<file path="src/rtl/serial_tx_framer.sv">
`default_nettype none
// ============================================================================
//  Module   : serial_tx_framer
//  Purpose  : Serial frame transmitter. A start request latches a parallel
//             word. The block then shifts out a fixed start sequence, the
//             data word MSB-first and an optional parity bit on a single
//             registered line, and finally pulses done. It supports a
//             synchronous abort and back-to-back frames.
//  Ports    : clk      - rising-edge clock
//             rst      - asynchronous active-high reset
//             start    - frame request (accepted in IDLE/DONE when abort=0)
//             abort    - synchronous cancel of a frame in flight
//             tx_data  - word to send, latched when start is accepted
//             s_data   - serial line (registered)
//             busy     - high while frame bits are on the line (registered)
//             done     - one-cycle pulse after a completed frame (registered)
//  Revision : 1.0 - initial release
// ============================================================================
module serial_tx_framer #(
   parameter int               DATA_W     = 55,
   parameter int               SEQ_W      = 6,
   parameter logic [SEQ_W-1:0] START_SEQ  = 6'b011111,
   parameter bit               PARITY_EN  = 1'b0,
   parameter bit               PARITY_ODD = 1'b0
) (
   input  logic              clk,
   input  logic              rst,
   input  logic              start,
   input  logic              abort,
   input  logic [DATA_W-1:0] tx_data,
   output logic              s_data,
   output logic              busy,
   output logic              done
);

   localparam int MAX_W = (SEQ_W > DATA_W) ? SEQ_W : DATA_W;
   localparam int CNT_W = $clog2(MAX_W + 1);

   localparam logic [CNT_W-1:0] C_SEQ_LEN  = CNT_W'(SEQ_W);
   localparam logic [CNT_W-1:0] C_DATA_LEN = CNT_W'(DATA_W);
   localparam logic [CNT_W-1:0] C_ONE      = CNT_W'(1);

   typedef enum logic [2:0] {
      S_IDLE = 3'd0,
      S_SEQ  = 3'd1,
      S_DATA = 3'd2,
      S_PAR  = 3'd3,
      S_DONE = 3'd4
   } state_t;

   state_t              r_state;
   logic [SEQ_W-1:0]    r_seq;
   logic [DATA_W-1:0]   r_shift;
   logic                r_par;
   logic [CNT_W-1:0]    r_cnt;

   logic                w_accept;
   logic                w_parity;

   assign w_accept = start & ~abort;
   // Parity is taken from the word being latched, so later tx_data changes
   // cannot disturb it.
   assign w_parity = PARITY_ODD ? ~^tx_data : ^tx_data;

   // The state names the bit class currently on the line. The outputs are
   // produced on the same edge that selects the next bit, so every output is
   // a flop. r_cnt holds the number of bits of the current class still on
   // the line, including the one being driven now.
   always_ff @(posedge clk or posedge rst) begin
      if (rst) begin
         r_state <= S_IDLE;
         r_seq   <= '0;
         r_shift <= '0;
         r_par   <= 1'b0;
         r_cnt   <= '0;
         s_data  <= 1'b0;
         busy    <= 1'b0;
         done    <= 1'b0;
      end else begin
         done <= 1'b0;
         case (r_state)
            S_IDLE, S_DONE: begin
               s_data <= 1'b0;
               busy   <= 1'b0;
               if (w_accept) begin
                  // The first start-sequence bit goes out right away. The
                  // rest of the pattern is queued in r_seq.
                  r_state <= S_SEQ;
                  r_cnt   <= C_SEQ_LEN;
                  r_seq   <= START_SEQ << 1;
                  r_shift <= tx_data;
                  r_par   <= w_parity;
                  s_data  <= START_SEQ[SEQ_W-1];
                  busy    <= 1'b1;
               end else begin
                  r_state <= S_IDLE;
               end
            end

            S_SEQ: begin
               if (abort) begin
                  r_state <= S_IDLE;
                  s_data  <= 1'b0;
                  busy    <= 1'b0;
               end else if (r_cnt == C_ONE) begin
                  r_state <= S_DATA;
                  r_cnt   <= C_DATA_LEN;
                  s_data  <= r_shift[DATA_W-1];
                  r_shift <= r_shift << 1;
               end else begin
                  r_cnt   <= r_cnt - C_ONE;
                  s_data  <= r_seq[SEQ_W-1];
                  r_seq   <= r_seq << 1;
               end
            end

            S_DATA: begin
               if (abort) begin
                  r_state <= S_IDLE;
                  s_data  <= 1'b0;
                  busy    <= 1'b0;
               end else if (r_cnt == C_ONE) begin
                  r_cnt <= C_ONE;
                  if (PARITY_EN) begin
                     r_state <= S_PAR;
                     s_data  <= r_par;
                  end else begin
                     r_state <= S_DONE;
                     s_data  <= 1'b0;
                     busy    <= 1'b0;
                     done    <= 1'b1;
                  end
               end else begin
                  r_cnt   <= r_cnt - C_ONE;
                  s_data  <= r_shift[DATA_W-1];
                  r_shift <= r_shift << 1;
               end
            end

            S_PAR: begin
               s_data <= 1'b0;
               busy   <= 1'b0;
               r_cnt  <= C_ONE;
               if (abort) begin
                  r_state <= S_IDLE;
               end else begin
                  r_state <= S_DONE;
                  done    <= 1'b1;
               end
            end

            default: begin
               r_state <= S_IDLE;
               s_data  <= 1'b0;
               busy    <= 1'b0;
            end
         endcase
      end
   end

endmodule
`default_nettype wire

</file>
<file path="config.mk">
export PLATFORM = asap7
export DESIGN_NAME = serial_tx_framer
export DESIGN_NICKNAME = d
export VERILOG_FILES = /design/src/rtl/serial_tx_framer.sv
export SDC_FILE = /design/constraint.sdc
export NUM_CORES = 1
export LEC_CHECK = 0
export BUFFER_PORTS_ARGS = -buffer_cell BUFx2_ASAP7_75t_R
export CORE_MARGIN = 2.5
export CORE_UTILIZATION = 55
export CORNER = WC
export DETAILED_ROUTE_END_ITERATION = 10
export GPL_ROUTABILITY_DRIVEN = 0
export PLACE_DENSITY = 0.78
export REMOVE_ABC_BUFFERS = 1
export SLEW_MARGIN = 20
export SYNTH_ARGS = -nofsm -noshare
export SYNTH_HDL_FRONTEND = slang
export SYNTH_SLANG_ARGS = --single-unit
</file>
<file path="constraint.sdc">
# times in ps, capacitances in fF
create_clock -name clk -period 950 [get_ports clk]
set_clock_uncertainty 5 [all_clocks]
set_input_delay 95 -clock clk [delete_from_list [all_inputs] [get_ports clk]]
set_output_delay 95 -clock clk [all_outputs]
set_load 5 [all_outputs]
</file>
After elaboration in Yosys (flattened, before gate mapping)
Index checks and enable logic that the tools add are counted.
Storage, ports and cells
  word-level logic and storage cells: 71
  memories kept: 0
  bits of input ports: 59
  bits in writable memories: 0
  ROM bits: 0
  register bits after elaboration: 73
  latch bits: 0
  output and inout bits: 3
Cells by class
  reductions and logical operators: 10
  magnitude comparators: 0
  eq/ne operators: 14
  $add $sub $neg: 1
  multipliers: 0
  shifts and indexed selects: 0
  div/mod/pow operators: 0
  bitwise gates (word level): 2
  mux-type cells: 37
Operators by type and width (count)
  $mux W55: 5
  $pmux W55 S3: 1
  $mux W6: 8
  $pmux W6 S4: 1
  $mux W3: 5
  $ne A2 B2 Y1 const B: 7
  $mux W1: 12
  $pmux W3 S4: 1
  $pmux W6 S2: 1
  $reduce_and A4 Y1: 2
  $eq A3 B2 Y1 const B: 2
  $eq A6 B1 Y1 const B: 1
  $ne A3 B3 Y1 const B: 2
  $reduce_and A6 Y1: 1
  $sub A6 B1 Y6 const B: 1
  $pmux W1 S2: 2
  $reduce_and A2 Y1: 2
  $reduce_bool A4 Y1: 1
  $eq A3 B1 Y1 const B: 1
  $eq A3 B3 Y1 const B: 1
  $logic_not A3 Y1: 1
  $pmux W1 S3: 1
  $reduce_bool A3 Y1: 1
  $reduce_bool A2 Y1: 1
  3 further kinds: 3

Longest topological paths before layout
Gate-level depths: netlist of run 1.
  depth in word-level cells: 4
  depth in mapped cells: 8
  gate-level depth less buffers: 5

Worst setup path before layout of run 1
No wires, ideal clock.
  kind: register to register
  start point: register r_state[0]
  end point: register r_shift[45]
  path buffers: 2
  stages on the path, launching flop included: 7
  path slack: 531.3 ps
  library setup time: 34.0 ps
  clock period less this slack: 418.7 ps
  required time: 911.0 ps
  data arrival time: 379.7 ps
  cells stage by stage: DFFASRHQNx1 -> XOR2x2 -> NAND2x1 -> BUFx3 -> BUFx2 -> AO21x1 -> OA21x2
Between the ends
  cells in the longest elaborated chain, start to end: 4
  elaborated cells on any way between the ends: 13
  classes of those cells: eq/ne (8); mux (1); reduce/logical (4)
RTL lines
  start, declared: RTL line 51  | state_t r_state;
  start signal, assigned: RTL line 71  | r_state <= S_IDLE;
  start signal, assigned: RTL line 88  | r_state <= S_SEQ;
  start signal, assigned: RTL line 96  | r_state <= S_IDLE;
  $eq A3 B3 Y1 or $logic_not A3 Y1 (tied branches): RTL line 81  | case (r_state)
  $reduce_or A2 Y1
  $ne A2 B2 Y1 (no line) or $reduce_bool A3 Y1 (tied branches)
  $reduce_and A6 Y1 (no line)
  end signal, assigned: RTL line 91  | r_shift <= tx_data;
  end signal, assigned: RTL line 109  | r_shift <= r_shift << 1;
  end signal, assigned: RTL line 136  | r_shift <= r_shift << 1;
  end, declared: RTL line 53  | logic [DATA_W-1:0] r_shift;
Several ways; a longest one is shown, not always the timed one.
A chain may end at the register's enable or synchronous reset.

Final worst setup path of run 1
  start point: register r_state[1]
  end point: register r_shift[30]
Same word-level chain as after synthesis.

==> impl_metrics.py, run 1 <==
metrics = {
    "synth": {
        "synth_comb_area_leader": "compound AO/OA/AOI/OAI gates",
        "synthCells": 400,
        "syn_area_um2": 58.3,
        "synthAdderAreaFrac_pct": 0.225,
        "synth-simple-area-share_pct": 21.3,
        "synth-seq-area-share_pct": 46.8,
        "synth.avg_cell_area_um2": 0.146,
        "yosys_warnings": 1,
        "synth_most_common_cell": "DFFASRHQNx1",
        "netlist_top_cells_area": "DFFASRHQNx1 47%, OA21x2 11%, NOR2x1 9.2%",
        "synth_flop_cell": "DFFASRHQNx1",
        "synth_xor_area_share_pct": 0.550,
        "synth_cell_types": 29,
        "synthTopCellsByCount": "72 x DFFASRHQNx1, 61 x NOR2x1, 60 x AO21x1, 60 x OA21x2, 59 x NAND2x1",
        "async_reset_ff_share_pct": 100,
        "netlist.area_leader.share_pct": 46.8,
        "synth_compound_area_share_pct": 24.0,
        "ys_ff_latch": 72,
        "yosysTopAreaCell": "DFFASRHQNx1",
    },
    "detailed_routing": {
        "route.m3.wl_um": 451,
        "avgViaCountPerCell": 6.35,
        "drc": 0,
        "wire_per_inst_um": 1.72,
        "dr_wl_m4_um": 127,
        "postRouteAntennaNets": 0,
        "wirelength_mm": 1.03,
        "wl_m2_um": 356,
        "drtPass1Iterations": 4,
        "vias": 3790,
        "drtIter0Drc": 93,
    },
    "cts": {
        "cts.path.max_buffers": 2,
        "clkLatencyLatePin_ps": 96,
        "cts.sinks": 72,
        "htree_levels": 3,
        "postCtsHoldBufs": 0,
        "ctsRootBufferMaster": "BUFx2",
        "cts_resized": 0,
        "clkTransAtPathRegs_ps": 49,
        "numCtsBuffers": 9,
        "cts_setup_buffers": 0,
        "tritoncts": "done",
    },
    "layout": {
        "n_antenna_cell": 0,
        "fill_cells": 580,
        "drive_gt1_share_pct": 29.8,
        "finish.instance_area_um2": 67.0,
        "syn2layout_area_growth_pct": 14.8,
        "finalNetCount": 579,
    },
    "pwr": {
        "total_power_w": 0.000262,
        "powerDensity_nw_per_um2": 3910,
        "vdd_drop_max_uv": 1480,
        "p_leak_nw": 592,
    },
    "global_route": {
        "grt_util_m3_pct": 9.24,
        "use_m4_pct": 3.04,
        "grt_max_degree": 113,
        "grt_pass1_vias": 3540,
        "grt_pass1_wl_mm": 1.65,
        "grt_usage_pct": 5.39,
        "m2_usage_pct": 11.1,
        "grt.busiest_layer": "M2",
        "grt_overflow": 0,
    },
    "floorplanning": {
        "core_area_um2": 102,
        "rows": 37,
        "ios": 62,
        "die_y_um": 15.3,
        "die_area_um2": 234,
        "initial_core_util_pct": 57.2,
        "dieWidth_um": 15.3,
    },
    "sta": {
        "slew_viol_final": 0,
        "slew_headroom_pct": 28.8,
        "fmax_mhz": 1580,
        "whs_ps": 16.9,
        "period_share_pct": 66.6,
        "finalCriticalPeriod_ps": 633,
        "finalHoldViolations": 0,
        "worstMarginPinSlew_ps": 228,
        "setup_viol": 0,
        "rsz0062_at_grt": "no",
    },
    "worst_setup_path": {
        "cp_max_fo": 36,
        "criticalPathCategory": "reg -> reg",
        "worstPathArrival_ps": 696,
        "timing.rr.start": "r_state[1]$_DFFE_PP0P_",
        "reg2reg_depth": 6,
        "startpoint_type": "flip-flop",
        "r2r_slack_ps": 317,
        "required_ps": 1013,
        "timing.rr.end": "r_shift[30]$_DFFE_PP0P_",
        "setup.worst_path.end_class": "flip-flop",
    },
    "placed_design": {
        "port_buffers": 61,
        "place_area_um2": 65.0,
        "dp_hpwl_um": 725,
    },
    "worst_hold_path": {
        "hp-class": "in -> reg",
        "hp-start": "tx_data[0]",
        "hold_path_end": "r_shift[0]$_DFFE_PP0P_",
        "whs_path_depth": 3,
    },
    "run_status": {
        "status": "finished, final reports clean",
    },
    "flow_run": {
        "max_cap_viol_count": 0,
    },
}
==> placed cells by master (no fill, tap or decap), types with 2 or more instances in the layout <==
cell type,instances
AND2x2,4
AND3x1,7
AND4x1,2
AO21x1,60
AO22x2,2
AOI21x1,4
AOI22x1,6
BUFx16f,2
BUFx2,73
BUFx3,2
BUFx8,3
DFFASRHQNx1,72
INVx1,15
NAND2x1,59
NOR2x1,61
OA211x2,3
OA21x2,60
OR3x1,3
TIEHIx1,72
XOR2x2,2
==> registers in the layout (all words and copies together) (netlist names) <==
register  cells
busy          1
done          1
r_cnt         6
r_seq         5
r_shift      55
r_state       3
s_data        1
==> critical path, cell delays in order (launching register included) <==
cell and delay, ps:
DFFASRHQNx1 144, INVx1 53, OR5x1 75, AO22x2 103
BUFx2 133, NAND2x1 41, OA21x2 38
==> final cells by class <==
type                       count  area (um2)  area share (%)
tie                           72        3.15            4.70
sequential                    72        27.3            40.8
multi-input combinational    282        26.8            40.0
inverter                      16       0.729            1.09
timing repair buffer          67        5.48            8.19
tap                           74        2.16            3.22
clock buffer                  14        1.33            1.98
==> through the flow <==
stage,setup TNS (ps),std cells,worst slack (ps),utilization [%]
after detailed placement,0,581,331,63.7
final,0,597,317,65.7
after global routing,0,597,297,65.7
after CTS,0,595,322,65.0
after global placement,0,581,340,63.7
after floorplan,-2120,442,-39.3,-
==> report_power, final <==
group	switching, W	leakage [nW]	internal (W)
clock network	0.0000220	20.3	0.0000173
logic	0.0000389	386	0.0000538
registers	0.0000238	186	0.000105
==> routing by layer <==
metal / part of all wire [%] / up-vias
M5: 9.0 / 2
M6: 0 / 0
M7: 0 / -
M2: 35 / 2044
M3: 44 / 185
M4: 12 / 60
M1: - / 1499
==> how the worst max path moves through the flow <==
stage,slack (ps),endpoint,from,cells past startpoint
floorplan,-39,r_cnt[5]$_DFFE_PP0P_,r_state[1]$_DFFE_PP0P_,4
global route,297,r_shift[29]$_DFFE_PP0P_,r_state[1]$_DFFE_PP0P_,6
detailed placement,331,r_shift[27]$_DFFE_PP0P_,r_state[1]$_DFFE_PP0P_,5
global placement,340,r_shift[30]$_DFFE_PP0P_,r_state[1]$_DFFE_PP0P_,6
finish,317,r_shift[30]$_DFFE_PP0P_,r_state[1]$_DFFE_PP0P_,6
CTS,322,r_shift[23]$_DFFE_PP0P_,r_state[1]$_DFFE_PP0P_,5
==> logic make-up after synthesis <==
kind of cell               Yosys count
AOI/OAI and AO/OA                  139
DFF                                 72
other                                1
adders and majority gates            1
buffers and inverters               45
xor gates and xnor gates             2
and+or+nand+nor                    140
No activity file was read; power rests on OpenSTA's default activity.
==> run 2: changes to the inputs <==
clock period = 600 ps   (was 950 ps; I/O delays follow)
==> impl_metrics.py, run 2 (same netlist as run 1, synthesis figures left out) <==
metrics = {
    "run_status": {
        "status": "finished, final reports clean",
    },
    "global_route": {
        "grt_pass1_wl_mm": 1.65,
        "grt_util_m3_pct": 9.01,
        "grt_overflow": 0,
        "grt_pass1_vias": 3480,
        "m2_usage_pct": 11.9,
        "grt.busiest_layer": "M2",
        "grt_usage_pct": 5.44,
        "grt_max_degree": 88,
        "use_m4_pct": 2.85,
    },
    "worst_setup_path": {
        "startpoint_type": "flip-flop",
        "r2r_slack_ps": 86,
        "path_buf_inv": 2,
        "path_cells": "INVx1 -> OR5x1 -> AO22x2 -> BUFx6f -> NAND2x1 -> OA21x2",
        "timing.rr.start": "r_state[1]$_DFFE_PP0P_",
        "cp_max_fo": 62,
        "max_stage_delay_ps": 147,
        "cp_top_family": "flip-flops",
        "reg2reg_depth": 6,
        "timing.rr.end": "r_shift[6]$_DFFE_PP0P_",
        "cp_slowest_cell": "DFFASRHQNx1",
        "required_ps": 663,
        "criticalPathCategory": "reg -> reg",
        "setup.worst_path.end_class": "flip-flop",
        "worstPathArrival_ps": 577,
    },
    "detailed_routing": {
        "drc": 0,
        "wire_per_inst_um": 1.70,
        "drtIter0Drc": 102,
        "drtPass1Iterations": 2,
        "avgViaCountPerCell": 6.26,
        "wirelength_mm": 1.03,
        "vias": 3798,
        "postRouteAntennaNets": 0,
    },
    "sta": {
        "worstMarginPinSlew_ps": 237,
        "period_share_pct": 85.6,
        "slew_viol_final": 0,
        "fin_tns_setup_ps": 0,
        "finalHoldViolations": 0,
        "fmax_mhz": 1950,
        "setup_viol": 0,
        "rsz0062_at_grt": "no",
        "finalCriticalPeriod_ps": 514,
        "slew_headroom_pct": 26.1,
    },
    "cts": {
        "clkLatencyLatePin_ps": 97,
        "cts.sinks": 72,
        "postCtsHoldBufs": 1,
        "numCtsBuffers": 9,
        "clkTransAtPathRegs_ps": 53,
        "cts_resized": 0,
        "tritoncts": "done",
        "cts.path.max_buffers": 2,
        "ctsRootBufferMaster": "BUFx2",
        "cts_setup_buffers": 0,
        "htree_levels": 3,
    },
    "layout": {
        "drive_gt1_share_pct": 31.1,
        "syn2layout_area_growth_pct": 16.1,
        "largest-register": "r_shift",
        "final_util_pct": 66.4,
        "top_regs": "r_shift x55, r_cnt x6, r_seq x5",
        "final_common_cell": "BUFx2",
        "finalNonFillerCells": 607,
        "final_cell_mix": "80 x BUFx2, 72 x DFFASRHQNx1, 72 x TIEHIx1",
        "finalNetCount": 588,
        "finish.instance_area_um2": 67.7,
        "n_antenna_cell": 0,
        "largest_reg_flops": 55,
    },
    "floorplanning": {
        "die_area_um2": 234,
        "dieWidth_um": 15.3,
        "initial_core_util_pct": 57.2,
        "rows": 37,
        "core_area_um2": 102,
        "die_y_um": 15.3,
        "ios": 62,
    },
    "worst_hold_path": {
        "hold_path_end": "r_shift[31]$_DFFE_PP0P_",
        "whs_path_depth": 3,
        "hp-class": "in -> reg",
        "hp-start": "tx_data[31]",
    },
    "flow_run": {
        "max_cap_viol_count": 0,
    },
    "pwr": {
        "vdd_drop_max_uv": 3210,
        "total_power_w": 0.000417,
        "p_leak_nw": 603,
        "powerDensity_nw_per_um2": 6160,
    },
    "placed_design": {
        "place_area_um2": 65.2,
        "dp.cells": 582,
        "port_buffers": 61,
        "dp_hpwl_um": 725,
    },
}
run 2: worst max path at each step:
stage                                 startpoint                 endpoint  slack [ps]  depth (start not counted)
final                     r_state[1]$_DFFE_PP0P_   r_shift[6]$_DFFE_PP0P_          86                          6
after global routing      r_state[1]$_DFFE_PP0P_   r_shift[8]$_DFFE_PP0P_          79                          6
after CTS                 r_state[1]$_DFFE_PP0P_  r_shift[35]$_DFFE_PP0P_          99                          6
after detailed placement  r_state[1]$_DFFE_PP0P_  r_shift[13]$_DFFE_PP0P_         108                          6
after global placement    r_state[1]$_DFFE_PP0P_  r_shift[34]$_DFFE_PP0P_         118                          6
after floorplan           r_state[1]$_DFFE_PP0P_     r_cnt[5]$_DFFE_PP0P_        -389                          4
run 2: layout make-up:
class	instances	area (um2)
well taps	74	2.16
flip-flops and latches	72	27.3
multi-input cells	282	26.8
clock inverters	2	0.146
tie cells	72	3.15
inverters	16	0.729
repair buffers	76	6.12
clock buffers	13	1.28
fillers	568	34.3
run 2: power breakdown:
| part | leakage (nW) | switching [W] | internal [W] |
|---|---|---|---|
| clock network | 22.4 | 0.0000370 | 0.0000283 |
| registers | 186 | 0.0000379 | 0.000167 |
| logic | 394 | 0.0000614 | 0.0000852 |
run 2: worst reg2reg max path, stage by stage (launching register included):
cell and delay (ps):
DFFASRHQNx1 147, INVx1 54, OR5x1 72, AO22x2 47, BUFx6f 55, NAND2x1 68
OA21x2 38
run 2: per-stage QoR:
step	worst slack (ps)	hold slack (ps)
CTS	99.4	0.616
global route	78.7	0.114
global placement	118	82.1
finish	86.2	10.9
floorplan	-389	63.7
detailed placement	108	82.4
run 2: routing by layer:
metal	wire (um)	vias to the layer above
M7	0	-
M6	0	0
M1	-	1518
M5	90	0
M2	381	2063
M4	111	49
M3	449	168
==> run 3: changes to the inputs <==
CELL_PAD_IN_SITES_DETAIL_PLACEMENT = 0   (was unset)
CELL_PAD_IN_SITES_GLOBAL_PLACEMENT = 1   (was unset)
CORE_UTILIZATION = 51   (was 55)
CTS_BUF_LIST = BUFx16f_ASAP7_75t_R   (was unset)
PLACE_DENSITY = unset   (was 0.78)
PLACE_DENSITY_LB_ADDON = 0.1   (was unset)
clock period = 650 ps   (was 600 ps; I/O delays follow)
==> impl_metrics.py, run 3 (same netlist as run 1, synthesis figures left out) <==
metrics = {
    "detailed_routing": {
        "vias": 3816,
        "drtPass1Iterations": 4,
        "drc": 0,
        "drtIter0Drc": 125,
        "route.m3.wl_um": 437,
        "wire_per_inst_um": 1.71,
        "postRouteAntennaNets": 0,
        "wirelength_mm": 1.03,
        "dr_wl_m4_um": 117,
        "avgViaCountPerCell": 6.35,
        "wl_m2_um": 385,
    },
    "layout": {
        "final_cell_mix": "72 x DFFASRHQNx1, 72 x TIEHIx1, 62 x BUFx2",
        "fill_cells": 627,
        "finalNetCount": 580,
        "finalNonFillerCells": 601,
        "top_regs": "r_shift x55, r_cnt x6, r_seq x5",
        "syn2layout_area_growth_pct": 17.9,
        "n_antenna_cell": 0,
        "largest_reg_flops": 55,
        "drive_gt1_share_pct": 29.3,
        "largest-register": "r_shift",
    },
    "floorplanning": {
        "ios": 62,
        "core_area_um2": 109,
        "initial_core_util_pct": 53.4,
        "die_area_um2": 246,
        "die_y_um": 15.7,
        "rows": 38,
        "dieWidth_um": 15.7,
    },
    "cts": {
        "clkLatencyLatePin_ps": 64,
        "numCtsBuffers": 9,
        "ctsRootBufferMaster": "BUFx16f",
        "postCtsHoldBufs": 0,
        "cts.path.max_buffers": 2,
        "cts.sinks": 72,
        "htree_levels": 3,
        "clkTransAtPathRegs_ps": 14,
        "cts_setup_buffers": 0,
        "cts_resized": 0,
        "tritoncts": "done",
    },
    "worst_hold_path": {
        "hp-class": "in -> reg",
    },
    "sta": {
        "rsz0062_at_grt": "no",
        "period_share_pct": 80.6,
        "finalCriticalPeriod_ps": 524,
        "finalHoldViolations": 0,
        "slew_viol_final": 0,
        "fmax_mhz": 1910,
        "whs_ps": 27.6,
        "setup_viol": 0,
        "slew_headroom_pct": 36.1,
        "worstMarginPinSlew_ps": 205,
    },
    "worst_setup_path": {
        "cp_slowest_cell": "DFFASRHQNx1",
        "criticalPathCategory": "reg -> reg",
        "path_cells": "INVx1 -> OR5x1 -> AO22x2 -> BUFx2 -> NAND2x1 -> OA21x2",
        "timing.rr.start": "r_state[1]$_DFFE_PP0P_",
        "worst-path-stages": 6,
        "cp-startpoint": "r_state[1]$_DFFE_PP0P_",
        "timing.rr.end": "r_shift[8]$_DFFE_PP0P_",
        "startpoint_type": "flip-flop",
        "cp_max_fo": 18,
        "path_buf_inv": 2,
        "reg2reg_depth": 6,
        "max_stage_delay_ps": 134,
        "r2r_slack_ps": 126,
        "worstPathArrival_ps": 550,
        "required_ps": 676,
        "setup.worst_path.end_class": "flip-flop",
        "crit_end": "r_shift[8]$_DFFE_PP0P_",
        "cp_top_family": "flip-flops",
    },
    "run_status": {
        "status": "finished, final reports clean",
    },
    "global_route": {
        "grt_pass1_vias": 3545,
        "grt_pass1_wl_mm": 1.67,
        "grt_usage_pct": 5.13,
        "grt_overflow": 0,
        "grt_max_degree": 66,
    },
    "pwr": {
        "powerDensity_nw_per_um2": 6440,
        "vdd_drop_max_uv": 2720,
        "p_leak_nw": 635,
    },
    "placed_design": {
        "port_buffers": 61,
        "dp.cells": 586,
        "dp_hpwl_um": 735,
    },
    "flow_run": {
        "max_cap_viol_count": 0,
    },
}
-- run 3: cell types whose count changed in the layout (fill, tap and decap cells not counted) --
cell,change
BUFx8,-2
BUFx5,-1
BUFx10,-1
BUFx2,-18
BUFx12f,-2
INVx3,-2
BUFx16f,+9
BUFx6f,+3
INVx2,+2
INVx1,+4
-- run 3: worst min-delay path, delay by kind of cell --
kind	cells	cell delay [ps]
buffers and inverters	1	24
AOI/OAI and AO/OA	2	29
-- run 3: routing by layer --
metal,vias up,track usage (%),share of wire [%]
M7,-,0,0
M6,0,0,0
M5,0,3.38,8.6
M4,53,3.25,11
M3,159,8.28,42
M2,2102,10.7,37
M1,1502,-,-
-- run 3: area by class of cell --
| type | count | area (um2) | share of cell area, % |
|---|---|---|---|
| multi-input cells | 282 | 26.8 | 39.0 |
| repair buffers | 68 | 5.34 | 7.77 |
| inverters | 16 | 0.729 | 1.06 |
| well taps | 76 | 2.22 | 3.23 |
| flip-flops and latches | 72 | 27.3 | 39.7 |
| tie cells | 72 | 3.15 | 4.58 |
| clock inverters | 6 | 0.292 | 0.424 |
| clock buffers | 9 | 2.89 | 4.20 |
-- run 3: how the worst min path moves through the flow --
stage	depth (start not counted)	slack [ps]	start	to
2_1_floorplan	2	69	tx_data[0]	r_shift[0]$_DFFE_PP0P_
3_3_place_gp	1	82	r_shift[0]$_DFFE_PP0P_	r_shift[0]$_DFFE_PP0P_
3_5_place_dp	1	84	r_shift[0]$_DFFE_PP0P_	r_shift[0]$_DFFE_PP0P_
4_1_cts	3	25	tx_data[0]	r_shift[0]$_DFFE_PP0P_
5_1_grt	3	28	tx_data[0]	r_shift[0]$_DFFE_PP0P_
6_report	3	28	tx_data[0]	r_shift[0]$_DFFE_PP0P_
-- run 3: per-stage QoR --
step | utilization [%] | power (W) | cell area, um2 | setup TNS (ps) | setup WS, ps
global route | 63.0 | 0.000458 | 68.7 | 0 | 107
detailed placement | 60.0 | 0.000326 | 65.5 | 0 | 132
global placement | 60.0 | 0.000324 | 65.5 | 0 | 139
finish | 63.0 | 0.000442 | 68.7 | 0 | 126
floorplan | - | 0.000319 | 58.0 | -20108 | -339
CTS | 63.0 | 0.000444 | 68.7 | 0 | 129
-- run 3: where the power goes --
group          internal [W]  switching (W)  leakage [nW]
registers          0.000156      0.0000351           186
logic             0.0000778      0.0000563           383
clock network     0.0000754      0.0000413          66.5
